## src/rtl/ramb4_fifo_pkg.sv

```systemverilog
// Shared geometry and occupancy-state definitions for the RAMB4-backed FIFO controller.
package ramb4_fifo_pkg;
  localparam int unsigned DEPTH = 256;
  localparam int unsigned AW    = 8;
  localparam int unsigned DW    = 16;
  localparam int unsigned CW    = 9;

  typedef enum logic [1:0] {
    S_EMPTY = 2'd0,
    S_PART  = 2'd1,
    S_FULL  = 2'd2
  } occ_state_e;
endpackage

```

## src/rtl/ramb4_fifo_ptr.sv

```systemverilog
// Pointer, occupancy count and occupancy FSM for the FIFO controller.
module ramb4_fifo_ptr
  import ramb4_fifo_pkg::*;
#(
  parameter int unsigned AF_THRESH = 240,
  parameter int unsigned AE_THRESH = 16
) (
  input  logic          clk_i,
  input  logic          rst_i,
  input  logic          wr_req_i,
  input  logic          rd_req_i,
  output logic          wr_acc_o,
  output logic          rd_acc_o,
  output logic [AW-1:0] wr_ptr_o,
  output logic [AW-1:0] rd_ptr_o,
  output logic [CW-1:0] count_o,
  output logic          full_o,
  output logic          empty_o,
  output logic          afull_o,
  output logic          aempty_o
);
  occ_state_e    state_q, state_d;
  logic [AW-1:0] wr_ptr_q, wr_ptr_d, rd_ptr_q, rd_ptr_d;
  logic [CW-1:0] count_q, count_d;
  logic          afull_q, aempty_q;

  assign full_o   = (state_q == S_FULL);
  assign empty_o  = (state_q == S_EMPTY);
  // Acceptance uses only registered flags, so a same-cycle pop never frees a slot for a push.
  assign wr_acc_o = wr_req_i & ~full_o & ~rst_i;
  assign rd_acc_o = rd_req_i & ~empty_o & ~rst_i;
  assign wr_ptr_o = wr_ptr_q;
  assign rd_ptr_o = rd_ptr_q;
  assign count_o  = count_q;
  assign afull_o  = afull_q;
  assign aempty_o = aempty_q;

  always_comb begin
    wr_ptr_d = wr_ptr_q;
    rd_ptr_d = rd_ptr_q;
    count_d  = count_q;
    state_d  = state_q;
    if (wr_acc_o) wr_ptr_d = wr_ptr_q + 1'b1;
    if (rd_acc_o) rd_ptr_d = rd_ptr_q + 1'b1;
    if (wr_acc_o && !rd_acc_o) count_d = count_q + 1'b1;
    else if (rd_acc_o && !wr_acc_o) count_d = count_q - 1'b1;
    unique case (state_q)
      S_EMPTY: if (wr_acc_o) state_d = S_PART;
      S_PART: begin
        if (rd_acc_o && !wr_acc_o && count_q == CW'(1))
          state_d = S_EMPTY;
        else if (wr_acc_o && !rd_acc_o && count_q == CW'(DEPTH - 1))
          state_d = S_FULL;
      end
      S_FULL:  if (rd_acc_o) state_d = S_PART;
      default: state_d = S_EMPTY;
    endcase
  end

  always_ff @(posedge clk_i) begin
    if (rst_i) begin
      state_q  <= S_EMPTY;
      wr_ptr_q <= '0;
      rd_ptr_q <= '0;
      count_q  <= '0;
      afull_q  <= 1'b0;
      aempty_q <= 1'b1;
    end else begin
      state_q  <= state_d;
      wr_ptr_q <= wr_ptr_d;
      rd_ptr_q <= rd_ptr_d;
      count_q  <= count_d;
      afull_q  <= (count_d >= CW'(AF_THRESH));
      aempty_q <= (count_d <= CW'(AE_THRESH));
    end
  end
endmodule

```

## src/rtl/ramb4_fifo_ctrl.sv

```systemverilog
// FIFO controller driving an external dual-port RAMB4 (port A write, port B read).
module ramb4_fifo_ctrl
  import ramb4_fifo_pkg::*;
#(
  parameter int unsigned AF_THRESH = 240,
  parameter int unsigned AE_THRESH = 16
) (
  input  logic          CLK,
  input  logic          RST,
  input  logic          WR_EN,
  input  logic [DW-1:0] DIN,
  input  logic          RD_EN,
  output logic [DW-1:0] DOUT,
  output logic          RD_VALID,
  output logic          FULL,
  output logic          EMPTY,
  output logic          AFULL,
  output logic          AEMPTY,
  output logic [CW-1:0] COUNT,
  output logic          OVERFLOW,
  output logic          UNDERFLOW,
  output logic          ENA,
  output logic          WEA,
  output logic [AW-1:0] ADDRA,
  output logic [DW-1:0] DIA,
  output logic          ENB,
  output logic          RSTB,
  output logic [AW-1:0] ADDRB,
  output logic          WEB,
  output logic [DW-1:0] DIB,
  input  logic [DW-1:0] DOB
);
  logic wr_acc, rd_acc;
  logic rd_valid_q, ovf_q, unf_q;

  ramb4_fifo_ptr #(
    .AF_THRESH (AF_THRESH),
    .AE_THRESH (AE_THRESH)
  ) u_ptr (
    .clk_i    (CLK),
    .rst_i    (RST),
    .wr_req_i (WR_EN),
    .rd_req_i (RD_EN),
    .wr_acc_o (wr_acc),
    .rd_acc_o (rd_acc),
    .wr_ptr_o (ADDRA),
    .rd_ptr_o (ADDRB),
    .count_o  (COUNT),
    .full_o   (FULL),
    .empty_o  (EMPTY),
    .afull_o  (AFULL),
    .aempty_o (AEMPTY)
  );

  assign ENA  = wr_acc;
  assign WEA  = wr_acc;
  assign DIA  = DIN;
  assign ENB  = rd_acc;
  assign RSTB = RST;
  assign WEB  = 1'b0;
  assign DIB  = '0;
  assign DOUT = DOB;
  // A read issued just before reset must not surface while reset is being applied.
  assign RD_VALID  = rd_valid_q & ~RST;
  assign OVERFLOW  = ovf_q;
  assign UNDERFLOW = unf_q;

  always_ff @(posedge CLK) begin
    if (RST) begin
      rd_valid_q <= 1'b0;
      ovf_q      <= 1'b0;
      unf_q      <= 1'b0;
    end else begin
      rd_valid_q <= rd_acc;
      ovf_q      <= WR_EN & FULL;
      unf_q      <= RD_EN & EMPTY;
    end
  end

  a_no_addr_collision: assert property (@(posedge CLK) disable iff (RST)
    !(ENA && ENB && (ADDRA == ADDRB)));
endmodule

```

## config.mk

```make
export PLATFORM = ihp-sg13g2
export DESIGN_NAME = ramb4_fifo_ctrl
export DESIGN_NICKNAME = d
export VERILOG_FILES = /design/src/rtl/ramb4_fifo_pkg.sv /design/src/rtl/ramb4_fifo_ptr.sv /design/src/rtl/ramb4_fifo_ctrl.sv
export SDC_FILE = /design/constraint.sdc
export NUM_CORES = 1
export LEC_CHECK = 0
export CAP_MARGIN = 20
export CORE_MARGIN = 24
export CORE_UTILIZATION = 60
export CTS_CLUSTER_DIAMETER = 150
export DETAILED_ROUTE_END_ITERATION = 8
export DONT_BUFFER_PORTS = 1
export GPL_ROUTABILITY_DRIVEN = 0
export PLACE_DENSITY = 0.79
export SYNTH_ARGS = -nofsm -noshare
export SYNTH_HDL_FRONTEND = slang
export SYNTH_SLANG_ARGS = --single-unit
```

## constraint.sdc

```tcl
create_clock -name CLK -period 1.8 [get_ports CLK]
set_input_delay 0.36 -clock CLK [delete_from_list [all_inputs] [get_ports CLK]]
set_output_delay 0.36 -clock CLK [all_outputs]
set_load 0.05 [all_outputs]
```

==> impl_results.md, run 1 <==
* Yosys top cell area share at 42.8%
* Reg2reg end: u_ptr.aempty_o
* First-pass GRT wire length at 9120 µm
* Setup crit start kind: flop
* Starting Density at 62.4%
* Max Root-Sink Buffers at 2
* MaxCap Viol Count at 0
* Residual overflow from global routing at 0
* R2r setup slk at 0.38 ns
* Final Cell Area at 3680 µm²
* Root Driver: buf_4
* Hold Path Cell Cnt at 1
* Number of global-route vias before repair at 1382
* Worst-path clk slew at 0.04 ns
* Die H at 126 µm
* RSZ-0062 raised after global routing: false
* Iter 0 DRT Violations at 111
* Max_slew headroom at 81.8%
* Via density at 5.55
* Htree depth at 3
* Register area share after synthesis at 42.8%
* Final Skew at 0.00503 ns
* CP Class: flop to primary output
* Total core area at 5880 µm²
* P per Cell Area at 417 nW/µm²
* PnR worst setup slack at 0.256 ns
* Clk Latency, worst-skew pair at 0.22 ns
* Hold WS at 0.202 ns
* Syn avg cell area at 14.7 µm²
* Tap cells at 0
* Largest net degree at the start of global routing at 36
* CTS Sinks at 32
* Final setup TNS at 0 ns
* Die area at 15900 µm²
* Final period utilization at 85.8%
* Fin. max-slew vios at 0
* Share of cells above drive strength 1 at 6.64%
* Tot GR Track Use at 5.21%
* DP Worst Slack at 0.408 ns
* Worst min-delay path startpoint: RST
* Placed wire-length estimate at 4760 µm
* CP required at 1.44 ns
* Residual DRC at 0
* Synth unique cells at 36
* P_leak at 147 nW
* Synth area leaders: dfrbpq_1 (43%), buf_1 (10%), nor2_1 (7.5%), xor2_1 (6.3%), xnor2_1 (3.6%)
* FF-to-FF path depth at 6
* Tmin final at 1.54 ns
* Crit path max fanout at 8
* Die X-Extent at 126 µm
* Initial antenna violation count at 0
* Post-CTS setup buffer count at 0
* Pre-antenna DRT Iters at 4
* Final setup violation count at 0
* YS warnings at 1
* Setup crit end kind: primary output
* Top_reg_cell synth: dfrbpq_1
* Ports at 121
* Wire length per cell at 23.1 µm
* Hold Path Sink: u_ptr.wr_ptr_o[4]
* Port Buffers at 0
* Area growth, synth to finish at 0.445%
* Area after DPL at 3550 µm²
* Worst vdd ir at 2.64 mV
* Total CTS buffers at 9
* FF-to-FF Start: u_ptr.count_o[3]
* Number of gates resized after cts at 0
* Fmax at 0.648 GHz
* Syn Std Cell Area at 3670 µm²
* Final Hold Viols at 0
* CTS Hold Buffers Added at 0
* Cell taking the most area after synthesis: dfrbpq_1
* WL final at 5920 µm
* Crit path DAT at 1.18 ns
* # rows at 20
* ANT cells at 0
* Final cell utilization of the core at 62.7%
* Worst-Margin Slew at 0.457 ns
* Via count at 1420
* Antenna viol nets, final at 0
* Layout Nets at 294
* Cells after synthesis at 250
* CTS tree: built
* Pins over their fanout limit at 0
* Synthesized flop and latch total at 32
* Status: complete, no violations
* Hold Path Class: input pin to flop
## registers in the layout, summed over array words and instances (netlist names)
register,count
rd_valid_q,1
OVERFLOW,1
u_ptr.state_q,2
u_ptr.rd_ptr_o,8
u_ptr.count_o,9
u_ptr.aempty_o,1
u_ptr.afull_o,1
UNDERFLOW,1
u_ptr.wr_ptr_o,8
## stage by stage
| stage | power [mW] | std cells |
|---|---|---|
| after floorplan | 1.29 | 297 |
| after global placement | 1.21 | 247 |
| after detailed placement | 1.21 | 247 |
| after CTS | 1.55 | 256 |
| after global routing | 1.60 | 256 |
| final | 1.53 | 256 |
## synthesized netlist by cell type, types with 4 or more instances
library cell / instances
nand2_1: 13
nor2b_1: 4
dfrbpq_1: 32
nand3_1: 9
and2_1: 4
nor2_1: 38
o21ai_1: 6
a21oi_1: 6
nand4_1: 6
inv_1: 8
xor2_1: 16
nand2b_1: 7
xnor2_1: 9
nor3_1: 4
buf_1: 53
## cells in the final DEF (no fill, tap or decap), types with 4 or more instances in the layout
cell | synthesis | routed
nor3_1 | 4 | 4
tiehi | 1 | 32
a21oi_1 | 6 | 6
xnor2_1 | 9 | 9
nand4_1 | 6 | 6
and2_1 | 4 | 4
nand2b_1 | 7 | 7
inv_1 | 8 | 8
tielo | 1 | 17
nor2b_1 | 4 | 4
nand3_1 | 9 | 9
dfrbpq_1 | 32 | 32
buf_4 | 1 | 9
o21ai_1 | 6 | 6
nand2_1 | 13 | 13
nor2_1 | 38 | 38
xor2_1 | 16 | 16
buf_1 | 53 | 7
## power by group
part,switching (mW),internal [mW]
registers,0.0465,0.993
logic,0.114,0.0446
clock network,0.155,0.182
## cell type report
cell class | instances | area (µm²)
clock buffer | 9 | 131
sequential | 32 | 1570
fill | 324 | 2200
timing repair buffer | 9 | 68.9
inverter | 9 | 50.8
tie | 49 | 356
multi-input combinational | 148 | 1510
## cell families after synthesis
logic type      Yosys count  share of synthesized area (%)
simple gates            101                           24.4
buf+inv                  68                           15.7
flops                    32                           42.8
xor+xnor                 25                           9.90
compound gates           19                           5.29
mux                       3                           1.53
other cells               2                          0.396
## worst max-delay path, cell delays in order (launching register included)
cell and delay [ns]:
dfrbpq_1 0.22, or2_2 0.16, inv_2 0.14, nor2_1 0.19, buf_1 0.26
## worst max-delay path by stage
stage | start | endpoint | slack (ns) | cells past startpoint
finish | u_ptr.state_q[1] | ENB | 0.26 | 4
CTS | u_ptr.state_q[1] | ENB | 0.23 | 4
global placement | u_ptr.count_o[3] | u_ptr.aempty_o | 0.38 | 6
detailed placement | u_ptr.count_o[3] | u_ptr.aempty_o | 0.41 | 6
floorplan | u_ptr.state_q[0] | WEA | 0.18 | 5
global route | u_ptr.state_q[1] | ENB | 0.15 | 4
## layer usage
metal | global-route usage [%] | vias to the layer above | routed length [µm]
Metal3 | 7.46 | 33 | 2420
Metal4 | 0.148 | 0 | 150
Metal1 | - | 756 | -
Metal5 | 0 | - | 0
Metal2 | 14.0 | 631 | 3340
No activity file was read; power rests on OpenSTA's default activity.
==> run 2: changes to the inputs <==
- SYNTH_HIERARCHICAL: unset -> 1
==> run 2 against run 1 <==
Clock-buffer cell count unchanged. Sequential share of layout area increased by 0.57 points. Global-route usage decreased by 0.16 points. Maximum frequency increased by 1.6%. Final area decreased by 1.3%. Power increased by 2.0%. Clock skew increased by 0.0014 ns. First-iteration DRC count decreased by 34%. Worst hold slack about the same. Final cell count decreased by 3.5%. Synthesized area decreased by 2.8%.
==> impl_results.md, run 2 <==
* Worst vdd ir at 3.11 mV (+18%)
* Crit-path max cell delay at 0.40 ns (+0.14 ns)
* Hold WS at 0.202 ns (+0.000204 ns)
* Synthesized flop and latch total at 32 (unchanged)
* Worst-Margin Slew at 0.523 ns (+0.0664 ns)
* Worst-path clk slew at 0.04 ns (about the same)
* Number of global-route vias before repair at 1339 (-3.1%)
* Total core area at 5520 µm² (-6.2%)
* Hold Path Class: input pin to flop
* Setup crit start kind: flop
* FF-to-FF path depth at 5 (-1)
* Top_reg_cell synth: dfrbpq_1
* Tap cells at 0 (unchanged)
* WL final at 5750 µm (-2.8%)
* CP Cell Sequence: o21ai_1 > nor2_1 > buf_1
* Die H at 125 µm (-0.86%)
* Fmax at 0.658 GHz (+1.6%)
* Total CTS buffers at 9 (unchanged)
* Crit path DAT at 1.16 ns (-0.02 ns)
* P_leak at 131 nW (-11%)
* Cell taking the most area after synthesis: dfrbpq_1
* Layout Nets at 285 (-3.1%)
* CTS tree: built
* Ports at 121 (unchanged)
* Fin cells at 247 (-3.5%)
* Commonest cells after routing, fill and taps aside: nor2_1 (38), dfrbpq_1 (32), tiehi (32)
* CP required at 1.44 ns (about the same)
* Iter 0 DRT Violations at 73 (-34%)
* Tmin final at 1.52 ns (-0.0246 ns)
* Antenna viol nets, final at 0 (unchanged)
* Hold Path Cell Cnt at 1 (unchanged)
* Cell with the most instances after synthesis: buf_1
* Pre-antenna DRT Iters at 4 (unchanged)
* Number of flip-flops under the largest register name at 9 (unchanged)
* MaxCap Viol Count at 0 (unchanged)
* Area after DPL at 3500 µm² (-1.4%)
* Syn avg cell area at 14.7 µm² (+0.44%)
* Pins over their fanout limit at 0 (unchanged)
* Max_slew headroom at 79.1% (-2.6 points)
* Final period utilization at 84.4% (-1.4 points)
* Cells after synthesis at 242 (-3.2%)
* P per Cell Area at 431 nW/µm² (+3.4%)
* CTS Hold Buffers Added at 0 (unchanged)
* First-pass GRT wire length at 8710 µm (-4.4%)
* Initial antenna violation count at 0 (unchanged)
* Crit path max fanout at 8 (unchanged)
* Synth area leaders: dfrbpq_1 (44%), buf_1 (11%), nor2_1 (7.7%), xor2_1 (5.3%), xnor2_1 (3.7%)
* Slowest cell on crit path: o21ai_1
* ANT cells at 0 (unchanged)
* Largest net degree at the start of global routing at 41 (+14%)
* Max Root-Sink Buffers at 2 (unchanged)
* Via density at 5.51 (-0.74%)
* Sequential cell area at 1570 µm² (unchanged)
* Metal3 wire length at 2430 µm (+0.12%)
* Root Driver: buf_4
* Via count at 1360 (-4.2%)
* Final Hold Viols at 0 (unchanged)
* Htree depth at 3 (unchanged)
* FILL cells at 284 (-12%)
* # rows at 19 (-5.0%)
* Area growth, synth to finish at 1.93%
* RSZ-0062 raised after global routing: false
* Starting Density at 64.6% (+2.3 points)
* Placed wire-length estimate at 4530 µm (-5.0%)
* Status: complete, no violations
* Final Cell Area at 3630 µm² (-1.3%)
* Worst Path Buf+Inv at 1 (-1)
* Final setup violation count at 0 (unchanged)
* CP Class: flop to primary output
* Syn Std Cell Area at 3570 µm² (-2.8%)
* Metal2 WL at 3260 µm (-2.5%)
* Share of cells above drive strength 1 at 8.10% (+1.5 points)
* Tot GR Track Use at 5.05% (-0.16 points)
* Number of gates resized after cts at 0 (unchanged)
* Commonest non-fill, non-tap cell in the layout: nor2_1
* Post-CTS setup buffer count at 0 (unchanged)
* Area of the multi-input gates at 1480 µm² (-1.7%)
* CTS Sinks at 32 (unchanged)
* Wire length per cell at 23.3 µm (+0.74%)
* Critical Path Stages at 3 (-1)
* Metal4 wire len at 61 µm (-59%)
* Port Buffers at 0 (unchanged)
* Die X-Extent at 125 µm (-0.86%)
* Dpl cells at 238 (-3.6%)
* Final Skew at 0.00644 ns (+0.00141 ns)
* Clk Latency, worst-skew pair at 0.21 ns (about the same)
* PnR worst setup slack at 0.281 ns (+0.0246 ns)
* Synth unique cells at 33 (-8.3%)
* Yosys top cell area share at 44.0% (+1.2 points)
* Setup crit end kind: primary output
* YS warnings at 4 (+3)
* Final setup TNS at 0 ns (unchanged)
* Die area at 15600 µm² (-1.7%)
* Top Family by Delay on Critical Path: compound AO/OA/AOI/OAI gates
* Fin. max-slew vios at 0 (unchanged)
* Residual overflow from global routing at 0 (unchanged)
* DP Worst Slack at 0.438 ns (+0.0300 ns)
* Top post-synthesis cells by count: buf_1 (54), nor2_1 (38), dfrbpq_1 (32)
* Residual DRC at 0 (unchanged)
* Register area share after synthesis at 44.0% (+1.2 points)
[run 2: power by group]
group	internal [mW]	total, mW	switching (mW)
combinational	0.0475	0.167	0.119
sequential	1.00	1.06	0.0557
clock	0.183	0.343	0.160
total	1.23	1.57	0.335
[run 2: path summary, 6_finish.rpt]
path / from / end / slack (ns)
max reg2reg: u_ptr/count_o[2] / u_ptr/count_o[7] / 0.41
min reg2reg: u_ptr/state_q[0] / u_ptr/state_q[0] / 0.37
max: u_ptr/state_q[1] / ENB / 0.28
min: RST / UNDERFLOW / 0.20
[run 2: area by class of cell]
type	instances	share of cell area (%)
multi-input combinational	142	40.8
inverter	8	1.20
clock buffer	9	3.59
timing repair buffer	7	1.45
tie	49	9.79
sequential	32	43.1
[run 2: cell families (layout without fill, tap and decap cells)]
| group | count (synthesis) | in the layout | share of synthesized area, % |
|---|---|---|---|
| simple gates | 95 | 95 | 24.1 |
| xor+xnor | 22 | 22 | 8.96 |
| flops | 32 | 32 | 44.0 |
| mux | 5 | 5 | 2.60 |
| buf+inv | 65 | 24 | 13.8 |
| compound gates | 20 | 20 | 5.95 |
| other cells | 3 | 49 | 0.611 |
[run 2: metrics by stage]
| stage | power [mW] | utilization (%) |
|---|---|---|
| floorplan | 1.30 | - |
| global placement | 1.23 | 63.5 |
| detailed placement | 1.23 | 63.5 |
| CTS | 1.58 | 65.9 |
| global route | 1.63 | 65.9 |
| finish | 1.57 | 65.9 |
[run 2: worst reg2reg max path, stage delays in order, from the launching register on]
cell	delay [ns]
dfrbpq_1	0.38
nand3_1	0.30
nor4_2	0.26
a22oi_1	0.13
xor2_1	0.13
nor2_1	0.06
[run 2: metal layers]
layer	vias up	share of wire, %	global-route usage, %
Metal5	-	0	0
Metal3	22	42	7.90
Metal1	728	-	-
Metal4	0	1.1	0.177
Metal2	610	57	12.7
==> run 3: changes to the inputs <==
- clock period: 1.8 -> 1.4 ns (I/O delays scaled with it)
==> run 3 against run 2 <==
Sequential power up 25%. Via count is 3.2% higher. Final area up 3.7%. Global-route usage increased by 0.43 points. Clock-buffer cell count stayed put. Clock power grew 29%. Critical path depth grew 1. Die area unchanged. Critical endpoint is now ENA.
==> impl_results.md, run 3 (synthesis gave the netlist of run 2 again) <==
* Status: complete, no violations
* Final cell utilization of the core at 68.4% (+2.5 points)
* Die X-Extent at 125 µm (unchanged)
* Worst-Margin Slew at 0.317 ns (-0.206 ns)
* Clk Latency, worst-skew pair at 0.22 ns (about the same)
* FILL cells at 273 (-3.9%)
* Worst vdd ir at 4.13 mV (+33%)
* Reg2reg end: u_ptr/aempty_o
* Initial antenna violation count at 0 (unchanged)
* Share of cells above drive strength 1 at 8.71% (+0.61 points)
* Placed wire-length estimate at 4690 µm (+3.6%)
* ANT cells at 0 (unchanged)
* CP required at 1.12 ns (-0.32 ns)
* Tot GR Track Use at 5.47% (+0.43 points)
* Residual overflow from global routing at 0 (unchanged)
* Starting Density at 64.6% (unchanged)
* Area growth, synth to finish at 5.75%
* R2r setup slk at 0.15 ns (-0.26 ns)
* Hold WS at 0.115 ns (-0.0878 ns)
* Die area at 15600 µm² (unchanged)
* Tmin final at 1.26 ns
* Htree depth at 3 (unchanged)
* Worst min-delay path startpoint: RST
* Root Driver: buf_4
* Iter 0 DRT Violations at 77 (+5.5%)
* Layout Nets at 302 (+6.0%)
* Die H at 125 µm (unchanged)
* Area of the multi-input gates at 1490 µm² (+0.24%)
* Number of flip-flops under the largest register name at 9 (unchanged)
* Final setup TNS at 0 ns (unchanged)
* Final Skew at 0.00739 ns (+0.000954 ns)
* Final Hold Viols at 0 (unchanged)
* Via density at 5.31 (-3.5%)
* Number of global-route vias before repair at 1404 (+4.9%)
* Commonest cells after routing, fill and taps aside: nor2_1 (38), dfrbpq_1 (32), tiehi (32)
* Total core area at 5520 µm² (unchanged)
* Post-CTS setup buffer count at 0 (unchanged)
* Wire length per cell at 22.7 µm (-2.7%)
* RSZ-0062 raised after global routing: false
* Residual DRC at 0 (unchanged)
* Commonest non-fill, non-tap cell in the layout: nor2_1
* Pins over their fanout limit at 0 (unchanged)
* Pre-antenna DRT Iters at 4 (unchanged)
* Crit path max fanout at 6 (-2)
* Setup crit end kind: primary output
* Antenna viol nets, final at 0 (unchanged)
* Tap cells at 0 (unchanged)
* FF-to-FF path depth at 6 (+1)
* Final setup violation count at 0 (unchanged)
* Crit path DAT at 0.98 ns (-0.18 ns)
* First-pass GRT wire length at 9170 µm (+5.2%)
* Final Cell Area at 3770 µm² (+3.7%)
* WL final at 5980 µm (+4.0%)
* CTS Hold Buffers Added at 0 (unchanged)
* Fin. max-slew vios at 0 (unchanged)
* Worst-path clk slew at 0.04 ns (about the same)
* Port Buffers at 0 (unchanged)
* CTS Sinks at 32 (unchanged)
* Largest net degree at the start of global routing at 41 (unchanged)
* Max Root-Sink Buffers at 2 (unchanged)
* Hold Path Cell Cnt at 1 (unchanged)
* P_leak at 123 nW (-6.4%)
* CTS tree: built
* Number of gates resized after cts at 0 (unchanged)
* MaxCap Viol Count at 0 (unchanged)
* P per Cell Area at 538 nW/µm² (+25%)
* Hold Path Sink: u_ptr/rd_ptr_o[4]
* # rows at 19 (unchanged)
* Ports at 121 (unchanged)
* Max_slew headroom at 87.4% (+8.2 points)
* Area after DPL at 3630 µm² (+3.5%)
* CP Class: flop to primary output
* Design Power at 2.03 mW (+30%)
* Fmax at 0.795 GHz
* Setup crit start kind: flop
* FF-to-FF Start: u_ptr/state_q[1]
* Sequential cell area at 1570 µm² (unchanged)
* Total CTS buffers at 9 (unchanged)
* Final period utilization at 89.8%
* Hold Path Class: input pin to flop
* Via count at 1403 (+3.2%)
run 3: cell count changes in the layout (fill, tap and decap cells not counted), sizes merged:
cell and delta:
buf +17
run 3: critical path, cell delays in order, from the launching register on:
cell and delay (ns):
dfrbpq_1 0.23, buf_1 0.16, nor2b_2 0.07, nor2_1 0.07, buf_2 0.23
run 3: through the flow:
step | setup WS [ns] | std cells
after floorplan | 0.0280 | 288
after global placement | 0.182 | 254
after detailed placement | 0.169 | 254
after CTS | 0.0742 | 263
after global routing | 0.0280 | 264
final | 0.143 | 264
run 3: metal layers:
layer   global-route usage [%]  routed length (µm)
Metal2                    13.6                3070
Metal3                    8.65                2750
Metal4                   0.266                 163
Metal5                       0                   0
run 3: how the worst max path moves through the flow:
stage	start	end	slack [ns]	depth (start not counted)
finish	u_ptr/state_q[0]	ENA	0.14	4
global route	u_ptr/state_q[1]	u_ptr/aempty_o	0.03	6
CTS	u_ptr/state_q[1]	ENB	0.07	4
detailed placement	RST	u_ptr/aempty_o	0.17	5
global placement	RST	u_ptr/aempty_o	0.18	5
floorplan	RST	WEA	0.03	4
run 3: power by group:
| group | internal (mW) | switching, mW |
|---|---|---|
| logic | 0.0696 | 0.190 |
| registers | 1.29 | 0.0409 |
| clock network | 0.234 | 0.209 |
| total | 1.59 | 0.439 |
run 3: final cells by class:
class	count	area share (%)
clock buffer	9	3.46
inverter	8	1.15
multi-input combinational	142	39.5
sequential	32	41.6
tie	49	9.43
timing repair buffer	24	4.91
